File: config.mk
export PLATFORM = asap7
export DESIGN_NAME = booth_mult_seq
export DESIGN_NICKNAME = d
export VERILOG_FILES = /design/src/rtl/booth_mult_seq.sv
export SDC_FILE = /design/constraint.sdc
export NUM_CORES = 1
export LEC_CHECK = 0
export ABC_AREA = 1
export BUFFER_PORTS_ARGS = -buffer_cell BUFx2_ASAP7_75t_R
export CAP_MARGIN = 5
export CORE_ASPECT_RATIO = 0.6
export CORE_MARGIN = 2.5
export CORE_UTILIZATION = 51
export CORNER = BC
export CTS_BUF_LIST = BUFx4_ASAP7_75t_R BUFx8_ASAP7_75t_R BUFx16f_ASAP7_75t_R
export DETAILED_ROUTE_END_ITERATION = 8
export GPL_ROUTABILITY_DRIVEN = 0
export MAX_ROUTING_LAYER = M5
export PLACE_DENSITY = 0.77
export RECOVER_POWER = 25
export SYNTH_ARGS = -nofsm -noshare
export SYNTH_HDL_FRONTEND = slang
export SYNTH_SLANG_ARGS = --single-unit
File: constraint.sdc
# times in ps, capacitances in fF
create_clock -name clk -period 360 [get_ports clk]
set_input_delay 54 -clock clk [delete_from_list [all_inputs] [get_ports clk]]
set_output_delay 54 -clock clk [all_outputs]
set_load 1 [all_outputs]
File: src/rtl/booth_mult_seq.sv
// Sequential signed Booth multiplier with start/done/abort handshake and its own controller.
// Define BOOTH_RADIX4_EN to select modified-Booth (radix-4) recoding; radix-2 otherwise.
module booth_mult_seq #(
  parameter int N = 16,
  parameter int W = $clog2(N + 1)
) (
  input  logic           clk,
  input  logic           rst_n,
  input  logic           start,
  input  logic           abort,
  input  logic [N-1:0]   multiplicand,
  input  logic [N-1:0]   multiplier,
  output logic           busy,
  output logic           done,
  output logic [2*N-1:0] product
);

`ifdef BOOTH_RADIX4_EN
  // Two guard bits so that adding -2M to a partial sum cannot overflow A.
  localparam int AW   = N + 2;
  localparam int ITER = N / 2;
`else
  // One guard bit so that -M for M = -2^(N-1) still fits.
  localparam int AW   = N + 1;
  localparam int ITER = N;
`endif

  generate
    if (N < 4) begin : g_bad_width
      $error("booth_mult_seq: N must be at least 4");
    end
`ifdef BOOTH_RADIX4_EN
    if ((N % 2) != 0) begin : g_bad_parity
      $error("booth_mult_seq: N must be even for radix-4 recoding");
    end
`endif
  endgenerate

  typedef enum logic [1:0] {
    ST_IDLE = 2'd0,
    ST_RUN  = 2'd1,
    ST_DONE = 2'd2
  } state_t;

  state_t           state_r;
  state_t           state_next_s;
  logic [AW-1:0]    a_r;
  logic [N-1:0]     q_r;
  logic             qm1_r;
  logic [N-1:0]     m_r;
  logic [W-1:0]     count_r;
  logic [2*N-1:0]   product_r;
  logic             busy_r;
  logic             done_r;

  logic             load_s;
  logic             step_s;
  logic             finish_s;
  logic [AW-1:0]    m_ext_s;
  logic [AW-1:0]    addend_s;
  logic [AW-1:0]    sum_s;
  logic [AW-1:0]    a_shift_s;
  logic [N-1:0]     q_shift_s;
  logic             qm1_shift_s;

  assign m_ext_s = {{(AW - N){m_r[N-1]}}, m_r};

  // Booth recoding of the low multiplier bits into the partial-product addend.
  always_comb begin
    addend_s = '0;
`ifdef BOOTH_RADIX4_EN
    case ({q_r[1:0], qm1_r})
      3'b001, 3'b010: addend_s = m_ext_s;
      3'b011:         addend_s = {m_ext_s[AW-2:0], 1'b0};
      3'b100:         addend_s = -{m_ext_s[AW-2:0], 1'b0};
      3'b101, 3'b110: addend_s = -m_ext_s;
      default:        addend_s = '0;
    endcase
`else
    case ({q_r[0], qm1_r})
      2'b01:   addend_s = m_ext_s;
      2'b10:   addend_s = -m_ext_s;
      default: addend_s = '0;
    endcase
`endif
  end

  assign sum_s = a_r + addend_s;

  // Arithmetic right shift of the combined {A, Q, Q[-1]} register after the add.
  always_comb begin
`ifdef BOOTH_RADIX4_EN
    a_shift_s   = {{2{sum_s[AW-1]}}, sum_s[AW-1:2]};
    q_shift_s   = {sum_s[1:0], q_r[N-1:2]};
    qm1_shift_s = q_r[1];
`else
    a_shift_s   = {sum_s[AW-1], sum_s[AW-1:1]};
    q_shift_s   = {sum_s[0], q_r[N-1:1]};
    qm1_shift_s = q_r[0];
`endif
  end

  // Controller next-state logic; abort takes priority over the final iteration.
  always_comb begin
    state_next_s = state_r;
    load_s       = 1'b0;
    step_s       = 1'b0;
    finish_s     = 1'b0;
    case (state_r)
      ST_IDLE: begin
        if (start) begin
          load_s       = 1'b1;
          state_next_s = ST_RUN;
        end else begin
          state_next_s = ST_IDLE;
        end
      end
      ST_RUN: begin
        if (abort) begin
          state_next_s = ST_IDLE;
        end else if (count_r == W'(1)) begin
          step_s       = 1'b1;
          finish_s     = 1'b1;
          state_next_s = ST_DONE;
        end else begin
          step_s       = 1'b1;
          state_next_s = ST_RUN;
        end
      end
      ST_DONE: state_next_s = ST_IDLE;
      default: state_next_s = ST_IDLE;
    endcase
  end

  // State register.
  always_ff @(posedge clk or negedge rst_n) begin
    if (!rst_n) begin
      state_r <= ST_IDLE;
    end else begin
      state_r <= state_next_s;
    end
  end

  // Operand capture and per-iteration datapath update.
  always_ff @(posedge clk or negedge rst_n) begin
    if (!rst_n) begin
      a_r     <= '0;
      q_r     <= '0;
      qm1_r   <= 1'b0;
      m_r     <= '0;
      count_r <= '0;
    end else if (load_s) begin
      a_r     <= '0;
      q_r     <= multiplier;
      qm1_r   <= 1'b0;
      m_r     <= multiplicand;
      count_r <= W'(ITER);
    end else if (step_s) begin
      a_r     <= a_shift_s;
      q_r     <= q_shift_s;
      qm1_r   <= qm1_shift_s;
      count_r <= count_r - W'(1);
    end else begin
      a_r     <= a_r;
      q_r     <= q_r;
      qm1_r   <= qm1_r;
      m_r     <= m_r;
      count_r <= count_r;
    end
  end

  // Product is latched from the final shifted value on entry to DONE and held until then.
  always_ff @(posedge clk or negedge rst_n) begin
    if (!rst_n) begin
      product_r <= '0;
    end else if (finish_s) begin
      product_r <= {a_shift_s[N-1:0], q_shift_s};
    end else begin
      product_r <= product_r;
    end
  end

  // Handshake outputs registered from the next state so they line up with state_r.
  always_ff @(posedge clk or negedge rst_n) begin
    if (!rst_n) begin
      busy_r <= 1'b0;
      done_r <= 1'b0;
    end else begin
      busy_r <= (state_next_s != ST_IDLE);
      done_r <= (state_next_s == ST_DONE);
    end
  end

  assign busy    = busy_r;
  assign done    = done_r;
  assign product = product_r;

endmodule

==> impl_metrics.yaml, run 1 <==
layout:
  regArea_um2: 33.7
  multi_input_area_um2: 43.1
  drive_above_1_share_pct: 22.2
  syn_to_final_growth_pct: 13.6
  fill_cells: 838
  antennaDiodeCount: 0
  nets: 823
floorplanning:
  die_w_um: 21.6
  start_util_pct: 52.4
  rows: 36
  core_um2: 160
  die_area_um2: 322
  pin_count: 70
  fp.dieH_um: 14.9
yosys:
  synth_cell_types: 33
  seq_area_frac_synth_pct: 40.2
  yosys.area_share.adder_pct: 0.800
  yosysWarnings: 1
  netlist_area_um2: 83.9
  synth_area_per_cell_um2: 0.133
  synthXorXnorAreaFrac_pct: 6.31
  synthSimpleGateAreaFrac_pct: 23.9
  synth_comb_area_leader: "simple AND/OR/NAND/NOR gates"
  netlist_instances: 631
  synth-compound-area-share_pct: 20.4
  synth_seq_cells: 89
power:
  p_comb_share_pct: 64.1
  clockPowerShare_pct: 8.2
  p_leak_nw: 46.6
  pwr-share-seq_pct: 27.8
  power_density_nw_per_um2: 26800
  peakVddDrop_v: 0.0100
  swShare_pct: 48.2
  switching_power_w: 0.00123
  p_int_w: 0.00132
worst_setup_path:
  crit_arrival_ps: 359
  worst_ep_required_time_ps: 396
  r2r_slack_ps: 37
  crit_type: "flop to flop"
  crit_path_end: "a_r[10]$_DFFE_PN0P_"
  reg2reg_to: "a_r[10]$_DFFE_PN0P_"
  regToRegStartpoint: "m_r[0]$_DFFE_PN0P_"
  worstPathMaxFanout: 5
  critPathCaptureType: "flop"
  r2r_cells: 13
  worstSetupStartpoint: "m_r[0]$_DFFE_PN0P_"
  cp-start-kind: "flop"
grt:
  overflow: 0
  grt_pass1_wl_um: 2790
  grtUsageTotal_pct: 8.65
  grt_max_degree: 52
  grt_pass1_vias: 5241
clocking:
  clk_pin_slew_ps: 24
  clock_latency_ps: 50
  post_cts_resized: 0
  htreeDepth: 3
  cts_tree: "done"
  cts-root-buf: "BUFx4"
  clock_path_buffers: 2
  hold_buffers: 0
  cts_setup_buffers: 0
  numCtsBuffers: 9
  numClockSinks: 89
route:
  wl_m3_um: 728
  dr_total_vias: 5716
  via_per_inst: 6.64
  highest_layer: "M5"
  drt-initial-drc-count: 153
  m4_length_um: 253
  drc_errors: 0
  wirelength_um: 1750
  dr.pass1.iters: 4
  wl_per_cell_um: 2.03
  ant_nets: 0
  wl_m2_um: 729
timing:
  maxSlewViolCount: 0
  relSlewSlack_pct: 49.0
  setup_ws_ps: 36.7
  worst_slew_pin_slew_ps: 163
  fin_skew_ps: 4.10
  fin_setup_tns_ps: 0
  period_minus_slack_ps: 323
  grt_setup_unrepaired: "false"
  hold_viol_final: 0
  fin_crit_sh_pct: 89.8
  fmax_mhz: 3090
  setup_viol_count_final: 0
placed_design:
  place_hpwl_um: 1400
  dp_slack_ps: 38.5
  portBuffers: 69
status:
  run_status: "finished, final reports clean"
run:
  cap_violations: 0
hold_path:
  hp-class: "input pin to flop"
==> placed cells by master (no fill, tap or decap) <==
master	count
AND2x2	25
AND3x1	30
AND5x1	1
AO21x1	50
AO221x1	13
AO22x1	8
AO22x2	1
AO32x1	1
AOI21x1	31
AOI22x1	1
BUFx2	70
BUFx3	8
BUFx4	9
DFFASRHQNx1	89
FAx1	2
INVx1	112
INVx2	3
INVx3	1
INVx4	2
INVx5	2
INVx8	1
MAJx2	2
NAND2x1	53
NAND2x2	3
NAND3x1	9
NOR2x1	77
NOR2x2	4
NOR3x1	6
OA21x2	6
OA22x2	1
OAI21x1	39
OAI22x1	3
OR2x2	4
TIEHIx1	89
XNOR2x2	3
XOR2x2	30
==> area by class of cell <==
cell class / count / share of cell area [%]
clock inverters: 6 / 0.536
inverters: 115 / 5.42
well taps: 72 / 2.20
multi-input cells: 403 / 45.3
clock buffers: 9 / 0.964
repair buffers: 78 / 6.09
tie cells: 89 / 4.09
flip-flops and latches: 89 / 35.4
==> cells by family (layout without fill, tap and decap cells) <==
kind of cell	after synthesis	count (layout)
AND/OR/NAND/NOR	212	212
other	1	89
flip-flops	89	89
adder cells (fa/ha/maj)	4	4
buffers and inverters	138	208
AO/OA/AOI/OAI	154	154
XOR/XNOR	33	33
==> how the worst min path moves through the flow <==
| stage | from | end | slack (ps) | depth (start not counted) |
|---|---|---|---|---|
| final | multiplicand[3] | m_r[3]$_DFFE_PN0P_ | 14 | 2 |
| after CTS | multiplicand[11] | m_r[11]$_DFFE_PN0P_ | 13 | 2 |
| after global routing | multiplicand[14] | m_r[14]$_DFFE_PN0P_ | 11 | 2 |
| after detailed placement | q_r[10]$_DFFE_PN0P_ | q_r[10]$_DFFE_PN0P_ | 40 | 1 |
| after global placement | q_r[10]$_DFFE_PN0P_ | q_r[10]$_DFFE_PN0P_ | 40 | 1 |
| after floorplan | rst_n | a_r[0]$_DFFE_PN0P_ | 37 | 0 |
==> critical path, cell delays in order (launching register included) <==
cell and delay, ps:
DFFASRHQNx1 64, NOR2x1 14, XNOR2x2 26, NAND2x1 12, FAx1 32, FAx1 42, INVx1 14, NAND3x1 15
AOI21x1 13, AOI21x1 17, NOR2x1 17, NOR2x1 11, XOR2x2 24, OAI22x1 9
==> state kept, by name, summed over array words and instances (netlist names) <==
signal and flops:
product 32, a_r 16, m_r 16, q_r 16
count_r 5, busy 1, done 1, qm1_r 1
state_r 1
==> stage by stage <==
stage / util [%] / cell area (um^2) / hold slack, ps / std cells / total power [W]
6_report: 59.5 / 95.3 / 14.1 / 861 / 0.00255
2_1_floorplan: - / 87.7 / 37.1 / 719 / 0.00212
3_5_place_dp: 58.7 / 93.9 / 39.6 / 846 / 0.00235
4_1_cts: 59.5 / 95.3 / 12.8 / 861 / 0.00256
5_1_grt: 59.5 / 95.3 / 10.9 / 861 / 0.00265
3_3_place_gp: 58.7 / 93.9 / 39.8 / 846 / 0.00233
==> power by group through the flow <==
stage | logic, W | registers, W | clock network (W)
3_3_place_gp | 0.00161 | 0.000714 | 0
6_report | 0.00163 | 0.000708 | 0.000209
2_1_floorplan | 0.00144 | 0.000686 | 0
5_1_grt | 0.00171 | 0.000719 | 0.000221
4_1_cts | 0.00164 | 0.000707 | 0.000212
3_5_place_dp | 0.00163 | 0.000716 | 0
==> per-layer routing <==
layer,vias to the layer above,GRT usage [%]
M1,2217,-
M2,3082,17.2
M5,0,1.18
M3,372,10.9
M6,0,-
M7,-,-
M4,45,3.50
==> Yosys cell counts (all sizes together) <==
library cell / count / area [um^2]
XNOR2: 3 / 0.481
NOR3: 6 / 0.962
AND2: 25 / 2.19
AO221: 13 / 1.90
BUF: 23 / 1.78
NAND3: 9 / 1.44
DFFASRHQN: 89 / 33.7
AO22: 9 / 1.20
MAJ: 2 / 0.262
INV: 115 / 5.16
NAND2: 56 / 5.07
AOI22: 1 / 0.146
AND5: 1 / 0.117
TIEHI: 1 / 0.0437
OAI22: 3 / 0.437
OA21: 6 / 0.612
OR2: 4 / 0.350
NOR2: 81 / 7.32
FA: 2 / 0.408
OA22: 1 / 0.146
OAI21: 39 / 4.55
AO32: 1 / 0.117
XOR2: 30 / 4.81
AO21: 50 / 4.37
AND3: 30 / 2.62
AOI21: 31 / 3.62
No activity file was read; power rests on OpenSTA's default activity.
==> run 2, diff against run 1 <==
==> constraint.sdc (replaced) <==
# times in ps, capacitances in fF
create_clock -name clk -period 360 [get_ports clk]
set_input_delay 36 -clock clk [delete_from_list [all_inputs] [get_ports clk]]
set_output_delay 36 -clock clk [all_outputs]
set_load 1 [all_outputs]
==> impl_metrics.yaml, run 2 (synthesis gave the netlist of run 1 again) <==
status:
  run_status: "finished, final reports clean"
floorplanning:
  core_um2: 160
  rows: 36
  die_area_um2: 322
  start_util_pct: 52.4
  die_w_um: 21.6
  fp.dieH_um: 14.9
  pin_count: 70
hold_path:
  holdPathEnd: "m_r[11]$_DFFE_PN0P_"
  min_from: "multiplicand[11]"
  hold_depth: 3
  hp-class: "input pin to flop"
grt:
  use_m3_pct: 11.2
  grt-busiest-layer: "M2"
  grt_use_m2_pct: 17.0
  overflow: 0
  grtUsageTotal_pct: 8.68
  grt_pass1_vias: 5407
  gr-usage-m4_pct: 3.11
  grt_max_degree: 52
  grt_pass1_wl_um: 2790
layout:
  final_cell_mix: "INVx1 (112), DFFASRHQNx1 (89), TIEHIx1 (89)"
  syn_to_final_growth_pct: 16.1
  antennaDiodeCount: 0
  nets: 840
  drive_above_1_share_pct: 23.9
  fin_util_pct: 60.8
  largest_reg_flops: 32
  mostFrequentLayoutCell: "INVx1"
worst_setup_path:
  cp_cell_sequence: "NOR2x1, XNOR2x2, NAND2x1, FAx1, FAx1, INVx1, NAND3x1, AOI21x1, AOI21x1, NOR2x1, NOR2x1, XOR2x2, OAI22x1"
  reg2reg_to: "a_r[10]$_DFFE_PN0P_"
  worst_path_max_delay_cell: "DFFASRHQNx1"
  crit_type: "flop to flop"
  cpPeakStageDelay_ps: 65
  cp-start-kind: "flop"
  r2r_cells: 13
  worst_ep_required_time_ps: 397
  regToRegStartpoint: "m_r[0]$_DFFE_PN0P_"
  worstPathMaxFanout: 5
  cpMostUsedCell: "NOR2x1"
  critPathCaptureType: "flop"
  r2r_slack_ps: 36
  crit_arrival_ps: 361
timing:
  hold_viol_final: 0
  worst_slew_pin_slew_ps: 181
  fin_skew_ps: 3.32
  grt_setup_unrepaired: "false"
  fin_crit_sh_pct: 90.1
  relSlewSlack_pct: 43.4
  fin_setup_tns_ps: 0
  fmax_mhz: 3080
  period_minus_slack_ps: 324
  setup_viol_count_final: 0
  maxSlewViolCount: 0
route:
  ant_nets: 0
  wl_per_cell_um: 1.99
  drt-initial-drc-count: 157
  via_per_inst: 6.63
  wirelength_um: 1750
  drc_errors: 0
  dr_total_vias: 5830
  dr.pass1.iters: 4
placed_design:
  portBuffers: 69
  place_hpwl_um: 1400
clocking:
  cts-root-buf: "BUFx4"
  clock_path_buffers: 2
  numCtsBuffers: 9
  hold_buffers: 17
  htreeDepth: 3
  numClockSinks: 89
  clock_latency_ps: 50
  cts_setup_buffers: 0
  cts_tree: "done"
  clk_pin_slew_ps: 23
  post_cts_resized: 0
run:
  cap_violations: 0
power:
  p_leak_nw: 47.5
  power_density_nw_per_um2: 26500
  peakVddDrop_v: 0.00983
run 2: cell count changes in the layout (fill, tap and decap cells not counted):
cell	change
INVx4	-2
CKINVDCx6p67	+1
CKINVDCx5p33	+2
BUFx2	+17
INVx3	+1
INVx2	-1
run 2: final cells by class:
type / instances / area (um^2)
inverter: 115 / 5.16
clock buffer: 9 / 0.919
sequential: 89 / 33.7
fill: 819 / 62.8
multi-input combinational: 403 / 43.1
timing repair buffer: 95 / 7.04
clock inverter: 7 / 1.34
tap: 72 / 2.10
tie: 89 / 3.89
run 2: worst max-delay path: cells and delay by family, from the launching register on:
family          cells  cell delay, ps
buf+inv             1              15
flops               1              65
xor+xnor            2              50
simple gates        5              69
fa+ha+maj           2              72
compound gates      3              38
run 2: layer usage:
metal  wire length (um)  share of wire, %
M4                  246                14
M7                    0                 0
M3                  731                42
M6                    0                 0
M5                   50               2.9
M2                  724                41
run 2: stage by stage:
stage	area [um^2]	setup WS, ps	power (W)	hold slack [ps]	instances
6_report	97.3	35.5	0.00257	7.03	879
3_3_place_gp	93.9	42.9	0.00233	39.8	846
3_5_place_dp	93.9	36.0	0.00235	39.9	846
4_1_cts	97.4	33.7	0.00258	6.33	879
2_1_floorplan	87.7	23.5	0.00212	19.1	719
5_1_grt	97.3	22.2	0.00268	4.18	879
run 2: report_power, final:
part	total, W	leakage (nW)	internal [W]	switching (W)
clock network	0.000228	1.25	0.0000767	0.000152
registers	0.000706	9.89	0.000564	0.000142
logic	0.00164	36.4	0.000690	0.000950
run 2: worst max path at each step:
stage          slack [ps]  depth (start not counted)                   to          startpoint
6_report               36                         13  a_r[10]$_DFFE_PN0P_  m_r[0]$_DFFE_PN0P_
5_1_grt                22                         13  a_r[10]$_DFFE_PN0P_  m_r[0]$_DFFE_PN0P_
4_1_cts                34                         13  a_r[10]$_DFFE_PN0P_  m_r[0]$_DFFE_PN0P_
3_5_place_dp           36                         13  a_r[10]$_DFFE_PN0P_  m_r[0]$_DFFE_PN0P_
3_3_place_gp           43                         13  a_r[10]$_DFFE_PN0P_  m_r[0]$_DFFE_PN0P_
2_1_floorplan          24                         15  a_r[10]$_DFFE_PN0P_   qm1_r$_DFFE_PN0P_
==> run 3, diff against run 2 <==
--- a/config.mk
+++ b/config.mk
@@ -5,10 +5,9 @@
 export SDC_FILE = /design/constraint.sdc
 export NUM_CORES = 1
 export LEC_CHECK = 0
-export ABC_AREA = 1
 export BUFFER_PORTS_ARGS = -buffer_cell BUFx2_ASAP7_75t_R
 export CAP_MARGIN = 5
-export CORE_ASPECT_RATIO = 0.6
+export CORE_ASPECT_RATIO = 1.4
 export CORE_MARGIN = 2.5
 export CORE_UTILIZATION = 51
 export CORNER = BC
@@ -16,7 +15,7 @@
 export DETAILED_ROUTE_END_ITERATION = 8
 export GPL_ROUTABILITY_DRIVEN = 0
 export MAX_ROUTING_LAYER = M5
-export PLACE_DENSITY = 0.77
+export PLACE_DENSITY = 0.78
 export RECOVER_POWER = 25
 export SYNTH_ARGS = -nofsm -noshare
 export SYNTH_HDL_FRONTEND = slang
==> impl_metrics.yaml, run 3 <==
status:
  run_status: "finished, final reports clean"
grt:
  grtUsageTotal_pct: 8.74
  grt_pass1_wl_um: 2750
  grt_max_degree: 48
  grt_pass1_vias: 5398
  overflow: 0
yosys:
  yosysWarnings: 1
  synth_ff_type: "DFFASRHQNx1"
  yosys.area.top_type: "DFFASRHQNx1"
  netlist_area_um2: 81.0
  netlist_instances: 563
  synth_area_leaders: "DFFASRHQNx1 (42%), AO21x1 (6.3%), OA21x2 (4.5%)"
  synth_area_per_cell_um2: 0.144
  synth_seq_cells: 89
  synthArstFlopShare_pct: 100
  synth_cell_types: 41
  synth_top_area_share_pct: 41.6
  synth_common_cells: "DFFASRHQNx1 (89), INVx1 (64), AO21x1 (58)"
  seq_area_frac_synth_pct: 41.6
  yosysMostFrequentCell: "DFFASRHQNx1"
route:
  via_per_inst: 6.82
  dr_total_vias: 5832
  m4_length_um: 170
  wirelength_um: 1740
  drc_errors: 0
  dr.pass1.iters: 4
  wl_per_cell_um: 2.04
  ant_nets: 0
  drt-initial-drc-count: 170
  wl_m2_um: 601
  wl_m3_um: 934
floorplanning:
  die_area_um2: 312
  core_um2: 154
  fp.dieH_um: 19.9
  die_w_um: 15.7
  rows: 54
  pin_count: 70
  start_util_pct: 52.5
timing:
  period_minus_slack_ps: 349
  setup_viol_count_final: 0
  maxSlewViolCount: 0
  fmax_mhz: 2860
  worst_slew_pin_slew_ps: 184
  relSlewSlack_pct: 42.6
  fin_skew_ps: 4.28
  fin_crit_sh_pct: 97.0
  hold_viol_final: 0
clocking:
  cts_tree: "done"
  post_cts_resized: 0
  clock_latency_ps: 50
  numCtsBuffers: 9
  cts-root-buf: "BUFx4"
  htreeDepth: 3
  clock_path_buffers: 2
  clk_pin_slew_ps: 21
  numClockSinks: 89
hold_path:
  hp-class: "input pin to flop"
  min_from: "multiplier[0]"
worst_setup_path:
  crit_arrival_ps: 383
  worstPathMaxFanout: 8
  cp-start-kind: "flop"
  regToRegStartpoint: "qm1_r$_DFFE_PN0P_"
  worstSetupStartpoint: "qm1_r$_DFFE_PN0P_"
  worst_ep_required_time_ps: 394
  critPathCaptureType: "flop"
  crit_type: "flop to flop"
power:
  peakVddDrop_v: 0.00811
  p_leak_nw: 48.9
  power_density_nw_per_um2: 23100
  total_power_w: 0.00222
run:
  cap_violations: 0
layout:
  drive_above_1_share_pct: 37.1
  largest_reg_flops: 32
  regArea_um2: 33.7
  fill_cells: 790
  mostFrequentLayoutCell: "BUFx2"
  final_cell_mix: "BUFx2 (92), DFFASRHQNx1 (89), TIEHIx1 (89)"
  multi_input_area_um2: 41.6
  instances_no_fill: 855
  antennaDiodeCount: 0
  nets: 780
  syn_to_final_growth_pct: 18.5
placed_design:
  dp.cells: 814
  place_hpwl_um: 1340
  portBuffers: 69
==> run 3: per-layer routing <==
layer | GRT usage (%) | up-vias | share of wire, %
M7 | - | - | 0
M6 | - | 0 | 0
M5 | 1.41 | 0 | 2.2
M4 | 2.01 | 35 | 9.7
M3 | 14.8 | 336 | 54
M2 | 14.1 | 3263 | 34
M1 | - | 2198 | -
==> run 3: where the power goes <==
group	switching (W)	internal, W	total (W)	leakage [nW]
Sequential	0.000129	0.000554	0.000683	9.90
Combinational	0.000624	0.000687	0.00131	37.8
Clock	0.000147	0.0000803	0.000227	1.24
==> run 3: cell families (layout without fill, tap and decap cells) <==
logic type	after synthesis	after routing	synth area share (%)
AOI/OAI and AO/OA	173	173	25.0
and+or+nand+nor	155	155	17.6
buffers and inverters	100	196	6.98
DFF	89	89	41.6
xor gates and xnor gates	34	34	6.75
adders and majority gates	11	11	1.96
other	1	89	0.0540
==> run 3: metrics by stage <==
step                      cell area (um^2)  setup slack (ps)  hold WS [ps]  utilization [%]  setup TNS, ps
after global routing                  96.0             -1.23          1.79             62.2          -1.23
after detailed placement              92.2              8.19          45.9             59.8              0
after global placement                92.2              16.0          45.5             59.8              0
final                                 96.0              10.9          5.61             62.2              0
after floorplan                       84.9              1.07          19.1                -              0
after CTS                             95.8              5.87          2.66             62.1              0
==> run 3: critical path: stages, from the launching register on <==
cell	delay, ps
DFFASRHQNx1	58
INVx1	18
AND2x4	23
AO21x1	16
OAI21x1	11
FAx1	29
FAx1	26
MAJx2	31
AO22x1	22
OA211x2	25
OA31x2	22
OAI21x1	12
XNOR2x2	28
OAI22x1	11
==> run 3: path summary, 6_finish.rpt <==
kind / depth (start not counted) / end / slack [ps]
setup / recovery: 13 / a_r[12]$_DFFE_PN0P_ / 11
hold / removal: 2 / q_r[0]$_DFFE_PN0P_ / 6
setup reg to reg: 13 / a_r[12]$_DFFE_PN0P_ / 11
hold reg to reg: 1 / a_r[1]$_DFFE_PN0P_ / 45
max in group asynchronous: 2 / a_r[6]$_DFFE_PN0P_ / 232
min in group asynchronous: 1 / product[7]$_DFFE_PN0P_ / 6
==> run 3: timing repair <==
item | CTS | global route
setup buffers | 0 | 3
hold buffers | 22 | 0
endpoints found under the hold margin | 22 | 0
setup endpoints to repair | 0 | 5
==> run 3: layout make-up <==
class                      count  share of cell area [%]
tap                          108                    3.28
sequential                    89                    35.1
inverter                      64                    2.93
clock buffer                  10                    1.06
multi-input combinational    373                    43.3
tie                           89                    4.05
timing repair buffer         116                    9.17
clock inverter                 6                    1.06
